<file path="src/rtl/periph_bus_arbiter_if.sv">
// Bus bundle for the peripheral arbiter: two requester ports plus the shared slave bus.
// "master" is the arbiter's view; "slave" is the environment (requesters and slaves).
`timescale 1ns/1ps
interface periph_bus_arbiter_if #(
    parameter int NSLV = 4
);
    logic              m0_req;
    logic              m1_req;
    logic              m0_wr;
    logic              m1_wr;
    logic [31:0]       m0_addr;
    logic [31:0]       m1_addr;
    logic [31:0]       m0_wdata;
    logic [31:0]       m1_wdata;
    logic              m0_ack;
    logic              m1_ack;
    logic              m0_err;
    logic              m1_err;
    logic [31:0]       m0_rdata;
    logic [31:0]       m1_rdata;
    logic [NSLV-1:0]   s_cs;
    logic              s_wr;
    logic [31:0]       s_addr;
    logic [31:0]       s_wdata;
    logic [NSLV*32-1:0] s_rdata;

    modport master (
        input  m0_req, m1_req, m0_wr, m1_wr, m0_addr, m1_addr, m0_wdata, m1_wdata, s_rdata,
        output m0_ack, m1_ack, m0_err, m1_err, m0_rdata, m1_rdata, s_cs, s_wr, s_addr, s_wdata
    );

    modport slave (
        output m0_req, m1_req, m0_wr, m1_wr, m0_addr, m1_addr, m0_wdata, m1_wdata, s_rdata,
        input  m0_ack, m1_ack, m0_err, m1_err, m0_rdata, m1_rdata, s_cs, s_wr, s_addr, s_wdata
    );
endinterface

</file>
<file path="src/rtl/periph_bus_arbiter.sv">
// Two-master round-robin arbiter for the peripheral register bus with one-hot slave decode,
// a fixed IDLE -> ACCESS -> DONE handshake, registered read data and a decode-error flag.
`timescale 1ns/1ps
module periph_bus_arbiter #(
    parameter int          NSLV = 4,
    parameter logic [31:0] BASE = 32'h4000_0000
) (
    input  logic                  clk,
    input  logic                  rst,
    periph_bus_arbiter_if.master  bus
);
    typedef enum logic [1:0] {IDLE, ACCESS, DONE} state_t;

    state_t            state_q, state_d;
    logic              last_q, last_d;
    logic              win_q, win_d;
    logic [NSLV-1:0]   cs_q, cs_d;
    logic              wr_q, wr_d;
    logic [31:0]       addr_q, addr_d;
    logic [31:0]       wdata_q, wdata_d;
    logic [1:0]        ack_q, ack_d;
    logic [1:0]        err_q, err_d;
    logic [1:0][31:0]  rdata_q, rdata_d;

    logic              sel1;
    logic              req_wr;
    logic [31:0]       req_addr;
    logic [31:0]       req_wdata;
    logic [19:0]       page;
    logic [NSLV-1:0]   dec;
    logic [31:0]       slv_rd;

    // Winner selection and decode of the winner's address; last_q=1 favours master 0 on a tie.
    always_comb begin
        sel1      = bus.m1_req && (!bus.m0_req || !last_q);
        req_wr    = sel1 ? bus.m1_wr    : bus.m0_wr;
        req_addr  = sel1 ? bus.m1_addr  : bus.m0_addr;
        req_wdata = sel1 ? bus.m1_wdata : bus.m0_wdata;
        page      = req_addr[31:12] - BASE[31:12];
        dec       = '0;
        for (int k = 0; k < NSLV; k++) begin
            if (page == 20'(k)) dec[k] = 1'b1;
        end
        slv_rd = '0;
        for (int k = 0; k < NSLV; k++) begin
            if (cs_q[k]) slv_rd = bus.s_rdata[k*32 +: 32];
        end
    end

    always_comb begin
        state_d = state_q;
        last_d  = last_q;
        win_d   = win_q;
        cs_d    = '0;
        wr_d    = 1'b0;
        addr_d  = '0;
        wdata_d = '0;
        ack_d   = '0;
        err_d   = '0;
        rdata_d = rdata_q;
        case (state_q)
            IDLE: begin
                if (bus.m0_req || bus.m1_req) begin
                    last_d = sel1;
                    win_d  = sel1;
                    cs_d   = dec;
                    if (|dec) begin
                        wr_d    = req_wr;
                        addr_d  = {20'b0, req_addr[11:0]};
                        wdata_d = req_wdata;
                    end
                    state_d = ACCESS;
                end
            end
            ACCESS: begin
                ack_d[win_q] = 1'b1;
                err_d[win_q] = ~|cs_q;
                // An empty select means the latched address missed every window.
                if (~|cs_q)     rdata_d[win_q] = '0;
                else if (!wr_q) rdata_d[win_q] = slv_rd;
                state_d = DONE;
            end
            DONE:    state_d = IDLE;
            default: state_d = IDLE;
        endcase
    end

    always_ff @(posedge clk or negedge rst) begin
        if (!rst) begin
            state_q <= IDLE;
            last_q  <= 1'b1;
            win_q   <= 1'b0;
            cs_q    <= '0;
            wr_q    <= 1'b0;
            addr_q  <= '0;
            wdata_q <= '0;
            ack_q   <= '0;
            err_q   <= '0;
            rdata_q <= '0;
        end else begin
            state_q <= state_d;
            last_q  <= last_d;
            win_q   <= win_d;
            cs_q    <= cs_d;
            wr_q    <= wr_d;
            addr_q  <= addr_d;
            wdata_q <= wdata_d;
            ack_q   <= ack_d;
            err_q   <= err_d;
            rdata_q <= rdata_d;
        end
    end

    assign bus.m0_ack   = ack_q[0];
    assign bus.m1_ack   = ack_q[1];
    assign bus.m0_err   = err_q[0];
    assign bus.m1_err   = err_q[1];
    assign bus.m0_rdata = rdata_q[0];
    assign bus.m1_rdata = rdata_q[1];
    assign bus.s_cs     = cs_q;
    assign bus.s_wr     = wr_q;
    assign bus.s_addr   = addr_q;
    assign bus.s_wdata  = wdata_q;
endmodule

</file>
<file path="src/flat_wrapper.sv">
// flat-port wrapper written by rule: the top's interface ports become plain ports
module periph_bus_arbiter_flat 
#(
    parameter int          NSLV = 4,
    parameter logic [31:0] BASE = 32'h4000_0000
)
  (clk, rst, bus_m0_req, bus_m1_req, bus_m0_wr, bus_m1_wr, bus_m0_addr, bus_m1_addr, bus_m0_wdata, bus_m1_wdata, bus_s_rdata, bus_m0_ack, bus_m1_ack, bus_m0_err, bus_m1_err, bus_m0_rdata, bus_m1_rdata, bus_s_cs, bus_s_wr, bus_s_addr, bus_s_wdata);
  periph_bus_arbiter_if #(.NSLV(NSLV)) bus_i ();
  input  logic clk;
  input  logic rst;
  input wire logic [$bits(bus_i.m0_req)-1:0] bus_m0_req;
  input wire logic [$bits(bus_i.m1_req)-1:0] bus_m1_req;
  input wire logic [$bits(bus_i.m0_wr)-1:0] bus_m0_wr;
  input wire logic [$bits(bus_i.m1_wr)-1:0] bus_m1_wr;
  input wire logic [$bits(bus_i.m0_addr)-1:0] bus_m0_addr;
  input wire logic [$bits(bus_i.m1_addr)-1:0] bus_m1_addr;
  input wire logic [$bits(bus_i.m0_wdata)-1:0] bus_m0_wdata;
  input wire logic [$bits(bus_i.m1_wdata)-1:0] bus_m1_wdata;
  input wire logic [$bits(bus_i.s_rdata)-1:0] bus_s_rdata;
  output wire logic [$bits(bus_i.m0_ack)-1:0] bus_m0_ack;
  output wire logic [$bits(bus_i.m1_ack)-1:0] bus_m1_ack;
  output wire logic [$bits(bus_i.m0_err)-1:0] bus_m0_err;
  output wire logic [$bits(bus_i.m1_err)-1:0] bus_m1_err;
  output wire logic [$bits(bus_i.m0_rdata)-1:0] bus_m0_rdata;
  output wire logic [$bits(bus_i.m1_rdata)-1:0] bus_m1_rdata;
  output wire logic [$bits(bus_i.s_cs)-1:0] bus_s_cs;
  output wire logic [$bits(bus_i.s_wr)-1:0] bus_s_wr;
  output wire logic [$bits(bus_i.s_addr)-1:0] bus_s_addr;
  output wire logic [$bits(bus_i.s_wdata)-1:0] bus_s_wdata;
  assign bus_i.m0_req = bus_m0_req;
  assign bus_i.m1_req = bus_m1_req;
  assign bus_i.m0_wr = bus_m0_wr;
  assign bus_i.m1_wr = bus_m1_wr;
  assign bus_i.m0_addr = bus_m0_addr;
  assign bus_i.m1_addr = bus_m1_addr;
  assign bus_i.m0_wdata = bus_m0_wdata;
  assign bus_i.m1_wdata = bus_m1_wdata;
  assign bus_i.s_rdata = bus_s_rdata;
  assign bus_m0_ack = bus_i.m0_ack;
  assign bus_m1_ack = bus_i.m1_ack;
  assign bus_m0_err = bus_i.m0_err;
  assign bus_m1_err = bus_i.m1_err;
  assign bus_m0_rdata = bus_i.m0_rdata;
  assign bus_m1_rdata = bus_i.m1_rdata;
  assign bus_s_cs = bus_i.s_cs;
  assign bus_s_wr = bus_i.s_wr;
  assign bus_s_addr = bus_i.s_addr;
  assign bus_s_wdata = bus_i.s_wdata;
  periph_bus_arbiter #(.NSLV(NSLV), .BASE(BASE)) u_core (.clk(clk), .rst(rst), .bus(bus_i));
endmodule
</file>
<file path="config.mk">
export PLATFORM = ihp-sg13g2
export DESIGN_NAME = periph_bus_arbiter_flat
export DESIGN_NICKNAME = d
export VERILOG_FILES = /design/src/rtl/periph_bus_arbiter_if.sv /design/src/rtl/periph_bus_arbiter.sv /design/src/flat_wrapper.sv
export SDC_FILE = /design/constraint.sdc
export NUM_CORES = 1
export LEC_CHECK = 0
export BUFFER_PORTS_ARGS = -buffer_cell sg13g2_buf_2
export CAP_MARGIN = 25
export CORE_MARGIN = 24
export CORE_UTILIZATION = 49
export CTS_CLUSTER_DIAMETER = 50
export DETAILED_ROUTE_END_ITERATION = 7
export PLACE_DENSITY = 0.88
export SYNTH_ARGS = -nofsm -noshare
export SYNTH_HDL_FRONTEND = slang
export SYNTH_SLANG_ARGS = --single-unit
</file>
<file path="constraint.sdc">
create_clock -name clk -period 2.1 [get_ports clk]
set_clock_uncertainty 0.2 [all_clocks]
set_input_delay 0.105 -clock clk [delete_from_list [all_inputs] [get_ports clk]]
set_output_delay 0.105 -clock clk [all_outputs]
set_load 0.02 [all_outputs]
</file>
==> results.md, run 1 <==
* Synthesized instance count at 587
* Filler Cell Count at 573
* Fmax at 460 MHz
* Mapped cell area at 0.0107 sq mm
* Initial DRC count at 786
* Port bufs at 378
* CP required at 2.14 ns
* Most frequent CP cell: dlygate4sd3_1
* Clock transition at path regs at 0.03 ns
* CP max FO at 5
* Share of cells above drive strength 1 at 0.393
* GRT Overall Usage at 0.157
* Pin count of the biggest net entering global routing at 17
* Total die area at 0.0383 sq mm
* Clock sinks at 121
* CP Buf/Inv Count at 3
* Hold Violations, Final at 0
* Area share of the largest cell type after synthesis at 0.554
* CTS tree: built
* Final Cycle Share at 1.03
* CP startpoint kind: register
* CTS root buf: buf_8
* Worst-Margin Slew at 0.290 ns
* Post-synthesis sequential area ratio at 0.554
* Worst VDD drop at 0.00358 V
* Boundary Pins at 399
* Via count at 7905
* Placed instance count at 1006
* Multi-input gate area at 0.00383 sq mm
* Gr ovfl total at 0
* WHS at 0.0792 ns
* Failing checks: max-fanout violations, negative setup slack
* WS Path Type: reg -> reg
* # setup viols final at 2
* Netlist cell types at 26
* Die W at 196 um
* DR DRC count at 0
* Detail Placement HPWL at 30.4 mm
* Slowest cell on crit path: dlygate4sd3_1
* Fin. max-slew vios at 0
* Total Routed Length at 48.5 mm
* Ys Warns at 1
* Core Box Area at 0.0212 sq mm
* Post-DRT Antenna Nets at 0
* Leading area contributor after synthesis: dfrbpq_1
* Inserted Diodes at 0
* Initial antenna violation count at 0
* Final nets at 1487
* Power per cell area at 497 mW/mm^2
* Area grow syn2layout at 71.8%
* Min-delay worst type: reg -> reg
* Wl on Metal2 at 21.3 mm
* Slew margin rel. at 0.884
* Metal4 wire length at 4.23 mm
* Vias in the first global route at 7801
* Leak pwr at 403 nW
* Metal3 wire length at 22.6 mm
* Avg Inst Size Synth at 18.2 sq um
* Final setup TNS at -0.0836 ns
* Max-fanout violation count at 1
* Tap Count at 0
* Max Cap Viol at 0
* CP delay by family, top: buffers and inverters
* Cell area after layout at 0.0184 sq mm
* Status: complete, but fails checks
* Arr. time, crit path at 2.21 ns
* Storage cell area at 0.00593 sq mm
* Setup crit end kind: register
* Drt via density at 6.43
* Placer congestion estimate at 0.674
* Post-Place Cell Area at 0.0141 sq mm
* Final Non-Filler Cells at 1230
* H-tree depth at 5
* Clock Latency Late Sink at 0.36 ns
* Clock buffer depth at 3
* Wire per inst at 39.4 um
* Setup ws final at -0.0720 ns
* Site row count at 38
* Die Ht at 196 um
* Starting Density at 0.505
* Yosys reg bits at 121
* Detailed Routing Iterations Pass 1 at 5
* Slowest stage delay, CP at 0.46 ns
* CTS buffer count at 49
* Period minus WS final at 2.17 ns
* First-pass GRT wire length at 66.3 mm
* Synth area leaders: dfrbpq_1 (55%), nor2_1 (4.7%), a22oi_1 (4.7%)
* Crit path cell chain: o21ai_1 -> buf_1 -> mux2_1 -> dlygate4sd3_1 -> nor4_2 -> dlygate4sd3_1
## final timing paths
check                                            start                endpoint  slack, ns  cells past startpoint
worst max register to register           u_core.last_q      u_core.bus.s_cs[1]      -0.07                      6
worst min-delay path            u_core.bus.m0_rdata[7]  u_core.bus.m0_rdata[7]       0.08                      2
min in group asynchronous                          rst         u_core.bus.s_wr       0.22                      2
worst max-delay path                     u_core.last_q      u_core.bus.s_cs[1]      -0.07                      6
worst min register to register  u_core.bus.m0_rdata[7]  u_core.bus.m0_rdata[7]       0.08                      2
max in group asynchronous                          rst   u_core.bus.s_wdata[6]       0.87                      4
## sequential cells by signal, summed over array words and instances, names as in the netlist
register and flops:
u_core.bus.m0_rdata 32, u_core.bus.s_wdata 32, u_core.bus.m1_rdata 32, u_core.state_q 2, u_core.win_q 1, u_core.bus.s_cs 4
u_core.bus.s_wr 1, u_core.last_q 1, u_core.ack_q 2, u_core.bus.s_addr 12, u_core.err_q 2
## repair_timing
| item | CTS | global route |
|---|---|---|
| resized for setup | 0 | 7 |
| hold buffers | 166 | 0 |
| setup buffers | 0 | 2 |
| endpoints found under the hold margin | 124 | 0 |
| setup endpoints to repair | 0 | 31 |
## synthesized netlist by cell type, drive strengths merged
library cell,n
a21oi,64
dfrbpq,121
and4,1
a21o,2
nand2,36
tielo,1
or4,4
mux2,2
o21ai,34
nor3,35
buf,74
inv,8
nor4,10
a22oi,46
a221oi,32
nor2b,37
nor2,80
## final cells by class
class | instances | share of cell area
multi-input combinational | 383 | 0.208
inverter | 8 | 0.00237
sequential | 121 | 0.323
clock buffer | 49 | 0.0818
timing repair buffer | 642 | 0.375
clock inverter | 7 | 0.00207
tie | 20 | 0.00790
## where the power goes
part	internal (mW)	total, mW	switching, mW
clock network	2.26	3.21	0.947
logic	0.994	2.14	1.15
registers	3.64	3.78	0.138
## routing by layer
| layer | global-route usage | up-vias | part of all wire |
|---|---|---|---|
| Metal1 | - | 3438 | - |
| Metal4 | 0.0115 | 44 | 0.087 |
| Metal3 | 0.261 | 633 | 0.47 |
| Metal5 | 0 | - | 0.0071 |
| Metal2 | 0.369 | 3790 | 0.44 |
## worst reg2reg max path: stages, from the launching register on
cell and delay (ns):
dfrbpq_1 0.19, o21ai_1 0.26, buf_1 0.17, mux2_1 0.17, dlygate4sd3_1 0.46, nor4_2 0.18
dlygate4sd3_1 0.42
## layout by cell type (no fill, tap or decap), types with 2 or more instances in the layout
cell type	n
a22oi_1	46
buf_8	34
a21oi_2	26
o21ai_1	34
a21oi_1	38
nor4_2	4
nor2b_1	35
buf_1	86
nor4_1	6
or4_1	4
dlygate4sd3_1	166
tielo	20
nor2_1	69
a221oi_1	32
mux2_1	2
inv_1	15
a21o_1	2
nor3_1	35
nor2_2	11
buf_2	388
nand2_1	35
dfrbpq_1	121
buf_16	16
nor2b_2	2
## cells by family (layout without fill, tap and decap cells)
family,count (synthesis),in the layout,synth area share
flops,121,121,0.554
mux,2,2,0.00339
buf+inv,82,706,0.0880
simple gates,203,203,0.165
compound gates,178,178,0.189
other cells,1,20,0.000679
## per-stage QoR
step	setup WS, ns	total power [mW]	utilization
final	-0.0720	9.14	0.868
after CTS	0.0542	8.89	0.867
after floorplan	0.812	4.74	-
after global routing	-0.113	9.38	0.868
after global placement	0.506	5.28	0.666
after detailed placement	0.433	5.33	0.666
Note: power is estimated with default switching activity, not from simulation.
==> run 2: changes to the inputs <==
RECOVER_POWER = 100   (was not set)
==> results.md, run 2 (synthesized netlist as in run 1, its figures left out) <==
* Setup crit end kind: register
* Wire per inst at 39.3 um
* Clock power share at 0.354
* Fmax at 464 MHz
* Final setup TNS at -0.0604 ns
* Setup ws final at -0.0546 ns
* Core Box Area at 0.0212 sq mm
* Crit path cell chain: o21ai_1 -> buf_1 -> mux2_1 -> dlygate4sd3_1 -> nor4_2 -> dlygate4sd3_1
* Initial DRC count at 801
* Status: complete, but fails checks
* Slowest cell on crit path: dlygate4sd3_1
* Gate power share at 0.229
* Max Cap Viol at 0
* Reg2reg start: u_core.last_q
* Worst setup path start: u_core.last_q
* Hold Violations, Final at 0
* Internal power at 6.83 mW
* Seq pwr share at 0.417
* CTS root buf: buf_8
* Final Non-Filler Cells at 1230
* Port bufs at 378
* Final Cycle Share at 1.03
* Placed instance count at 1006
* CTS buffer count at 49
* Power per cell area at 498 mW/mm^2
* DR DRC count at 0
* Clock Latency Late Sink at 0.36 ns
* H-tree depth at 5
* Net Sw Power at 2.22 mW
* Worst r2r dst: u_core.bus.s_cs[1]
* Clock sinks at 121
* Total Routed Length at 48.4 mm
* CP startpoint kind: register
* Clock buffer depth at 3
* Post-Place Cell Area at 0.0141 sq mm
* Most frequent CP cell: dlygate4sd3_1
* Pin count of the biggest net entering global routing at 17
* Share of cells above drive strength 1 at 0.297
* Worst VDD drop at 0.00440 V
* Net Sw Frac at 0.245
* Total die area at 0.0383 sq mm
* Placer congestion estimate at 0.674
* GRT Overall Usage at 0.157
* CP Capture Point: u_core.bus.s_cs[1]
* Via count at 7922
* Max-fanout violation count at 1
* CP required at 2.14 ns
* Failing checks: max-fanout violations, negative setup slack
* Cell area after layout at 0.0182 sq mm
* Die W at 196 um
* Leak pwr at 397 nW
* Pre-CTS setup slack at 0.433 ns
* Boundary Pins at 399
* First-pass GRT wire length at 66.3 mm
* CTS tree: built
* Period minus WS final at 2.15 ns
* Most frequent cells in the layout: buf_2 (270), buf_1 (204), dlygate4sd3_1 (166), dfrbpq_1 (121), nor2_1 (69)
* Inserted Diodes at 0
* WS Path Type: reg -> reg
* Detail Placement HPWL at 30.4 mm
* Drt via density at 6.44
* Min-delay worst type: reg -> reg
* CP max FO at 5
* Vias in the first global route at 7801
* Worst-Margin Slew at 0.293 ns
* Slowest stage delay, CP at 0.46 ns
* Tap Count at 0
* Cells on worst reg2reg path at 6
* Clock transition at path regs at 0.03 ns
* Initial antenna violation count at 0
* Post-DRT Antenna Nets at 0
* Area grow syn2layout at 69.8%
* Site row count at 38
* Most common cell after layout, fill and taps aside: buf_2
* Power Total at 9.05 mW
* Starting Density at 0.505
* Detailed Routing Iterations Pass 1 at 5
* # setup viols final at 2
* Gr ovfl total at 0
* Final nets at 1487
* Arr. time, crit path at 2.19 ns
* Slew margin rel. at 0.883
* Fin. max-slew vios at 0
* Die Ht at 196 um
* Reg-to-reg slack, setup at -0.05 ns
## run 2: final cells by class
class | count | area [sq um]
Clock buffer | 49 | 1500
Tie cell | 20 | 145
Multi-Input combinational cell | 383 | 3830
Sequential cell | 121 | 5930
Inverter | 8 | 43.5
Timing Repair Buffer | 642 | 6680
Fill cell | 656 | 3000
Clock inverter | 7 | 38.1
## run 2: per-stage QoR
stage	utilization	hold slack (ns)
after global routing	0.858	0.0976
final	0.858	0.0802
after detailed placement	0.666	0.0765
after CTS	0.867	0.0164
after global placement	0.666	0.0701
after floorplan	-	0.00201
## run 2: power groups by stage
stage / Clock (mW) / Combinational [mW] / Sequential [mW]
finish: 3.21 / 2.07 / 3.78
CTS: 3.15 / 1.97 / 3.77
detailed placement: 0 / 1.54 / 3.79
global route: 3.32 / 2.19 / 3.80
global placement: 0 / 1.50 / 3.78
floorplan: 0 / 0.785 / 3.96
## run 2: worst min-delay path by stage
stage / startpoint / endpoint / slack [ns] / cells after the start
floorplan: rst / u_core.ack_q[0] / 0.002 / 0
global placement: u_core.bus.m0_rdata[19] / u_core.bus.m0_rdata[19] / 0.07 / 2
detailed placement: u_core.bus.m0_rdata[9] / u_core.bus.m0_rdata[9] / 0.08 / 2
CTS: bus_m0_addr[21] / u_core.bus.s_wdata[11] / 0.02 / 5
global route: u_core.bus.m0_rdata[3] / u_core.bus.m0_rdata[3] / 0.1 / 2
finish: u_core.bus.m0_rdata[7] / u_core.bus.m0_rdata[7] / 0.08 / 2
## run 2: critical path: cells and delay by family (launching register included)
kind	cells	cell delay (ns)
multiplexers	1	0.17
AND/OR/NAND/NOR	1	0.17
buffers and inverters	3	1.04
flip-flops	1	0.19
AO/OA/AOI/OAI	1	0.26
## run 2: metal layers
| metal | routed length (um) | vias up | part of all wire | track usage |
|---|---|---|---|---|
| Metal5 | 319 | - | 0.0066 | 0 |
| Metal4 | 4200 | 53 | 0.087 | 0.0115 |
| Metal3 | 22700 | 652 | 0.47 | 0.261 |
| Metal2 | 21200 | 3777 | 0.44 | 0.369 |
| Metal1 | - | 3440 | - | - |
## run 2: what timing repair did
action                                  CTS  global route
setup buffers                             0             2
endpoints found under the setup margin    0            31
resized for setup                         0             7
endpoints found under the hold margin   124             0
hold buffers                            166             0
==> run 3: changes to the inputs <==
CORE_UTILIZATION = 50   (was 49)
CTS_BUF_LIST = sg13g2_buf_4 sg13g2_buf_8   (was not set)
PLACE_DENSITY = 0.9   (was 0.88)
==> results.md, run 3 (synthesized netlist as in run 1, its figures left out) <==
* Status: complete, but fails checks
* Failing checks: max-fanout violations, negative setup slack
* Net Sw Frac at 0.259
* Pre-CTS setup slack at 0.424 ns
* Tap Count at 0
* Clock sinks at 121
* Most common cell after layout, fill and taps aside: buf_2
* Slew margin rel. at 0.862
* Min-delay worst type: in -> reg
* CTS buffer count at 49
* Core Box Area at 0.0210 sq mm
* Cells on worst reg2reg path at 8
* Worst setup path start: u_core.state_q[0]
* CP startpoint kind: register
* Via count at 8125
* Drt via density at 6.63
* Max Cap Viol at 0
* CP required at 2.05 ns
* First-pass GRT wire length at 67.6 mm
* Most frequent CP cell: nor2_1
* Power per cell area at 476 mW/mm^2
* Detailed Routing Iterations Pass 1 at 8
* Clock power share at 0.305
* Reg-to-reg slack, setup at -0.07 ns
* CTS root buf: buf_8
* Clock transition at path regs at 0.03 ns
* Max-fanout violation count at 1
* Net Sw Power at 2.19 mW
* Vias in the first global route at 7886
* H-tree depth at 5
* Final Cycle Share at 1.03
* Period minus WS final at 2.17 ns
* Final Non-Filler Cells at 1225
* WHS at 0.00187 ns
* Share of cells above drive strength 1 at 0.304
* Most frequent cells in the layout: buf_2 (276), buf_1 (201), dlygate4sd3_1 (159), dfrbpq_1 (121), nor2_1 (69)
* Inserted Diodes at 0
* Clock buffer depth at 3
* Fmax at 461 MHz
* Placer congestion estimate at 0.652
* Gate power share at 0.246
* Detail Placement HPWL at 30.0 mm
* GRT Overall Usage at 0.167
* Slowest stage delay, CP at 0.43 ns
* Die Ht at 194 um
* CTS tree: built
* WS Path Type: reg -> reg
* Placed instance count at 1007
* Boundary Pins at 399
* Setup crit end kind: register
* Worst VDD drop at 0.00532 V
* Leak pwr at 404 nW
* DR DRC count at 0
* Wire per inst at 40.8 um
* Initial DRC count at 852
* CP max FO at 8
* Gr ovfl total at 0
* Area grow syn2layout at 65.7%
* Fin. max-slew vios at 0
* Initial antenna violation count at 0
* Post-DRT Antenna Nets at 0
* Arr. time, crit path at 2.12 ns
* Reg2reg start: u_core.state_q[0]
* Setup ws final at -0.0687 ns
* Worst-Margin Slew at 0.346 ns
* Hold_sp: bus_s_rdata[93]
* Starting Density at 0.510
* Total Routed Length at 50.0 mm
* Hold Path Sink: u_core.bus.m1_rdata[29]
* Site row count at 38
* Worst r2r dst: u_core.bus.s_wdata[15]
* Port bufs at 378
* Seq pwr share at 0.449
* Crit path cell chain: nor2_1 -> o21ai_1 -> nor2_2 -> buf_2 -> buf_1 -> a22oi_1 -> dlygate4sd3_1 -> nor2_1
* Hold Violations, Final at 0
* Final nets at 1482
* Die W at 194 um
* Total die area at 0.0377 sq mm
* Slowest cell on crit path: dlygate4sd3_1
* Clock Latency Late Sink at 0.30 ns
* Internal power at 6.26 mW
* # setup viols final at 1
* Pin count of the biggest net entering global routing at 17
* Worst hold stages at 5
## run 3: cell count changes in the layout (fill, tap and decap cells not counted), sizes merged
cell / previous run / this run
dlygate4sd3: 166 / 159
buf: 525 / 527
## run 3: worst max-delay path by stage
| stage | to | cells after the start | slack, ns |
|---|---|---|---|
| 5_1_grt | u_core.bus.s_wdata[15] | 8 | -0.10 |
| 3_3_place_gp | u_core.bus.s_wr | 8 | 0.50 |
| 4_1_cts | u_core.bus.m0_rdata[10] | 9 | 0.05 |
| 2_1_floorplan | u_core.bus.m1_rdata[2] | 8 | 0.81 |
| 6_report | u_core.bus.s_wdata[15] | 8 | -0.07 |
| 3_5_place_dp | u_core.bus.m0_rdata[2] | 8 | 0.42 |
## run 3: area by class of cell
| cell class | count | area [sq um] |
|---|---|---|
| fill | 637 | 3240 |
| clock buffer | 49 | 1160 |
| timing repair buffer | 637 | 6570 |
| sequential | 121 | 5930 |
| clock inverter | 7 | 38.1 |
| multi-input combinational | 383 | 3840 |
| tie | 20 | 145 |
| inverter | 8 | 43.5 |
## run 3: worst max-delay path: cells and delay by family, from the launching register on
family | cells | cell delay, ns
simple gates | 3 | 0.49
flops | 1 | 0.19
buf+inv | 3 | 0.84
compound gates | 2 | 0.28
## run 3: timing repair
action                                  CTS  global route
hold endpoints to repair                125             0
setup buffers                             0             3
hold buffers                            159             0
gates resized for setup                   0            11
endpoints found under the setup margin    0            72
## run 3: power by group through the flow
stage	clock network, mW	registers (mW)	logic, mW
6_report	2.58	3.79	2.08
5_1_grt	2.69	3.81	2.18
4_1_cts	2.51	3.77	1.95
3_5_place_dp	0	3.79	1.55
3_3_place_gp	0	3.78	1.51
2_1_floorplan	0	3.96	0.785
## run 3: stage by stage
step | TNS (ns) | util | instance area (sq um) | total power, mW
after floorplan | 0 | - | 10800 | 4.74
after global placement | 0 | 0.672 | 14100 | 5.29
after detailed placement | 0 | 0.672 | 14100 | 5.34
after CTS | 0 | 0.853 | 17900 | 8.24
after global routing | -0.137 | 0.846 | 17700 | 8.68
final | -0.0687 | 0.846 | 17700 | 8.44
## run 3: per-layer routing
metal	GRT usage	routed length [um]	share of wire
Metal4	0.0226	5670	0.11
Metal2	0.390	20800	0.42
Metal3	0.270	23400	0.47
Metal5	0	170	0.0034
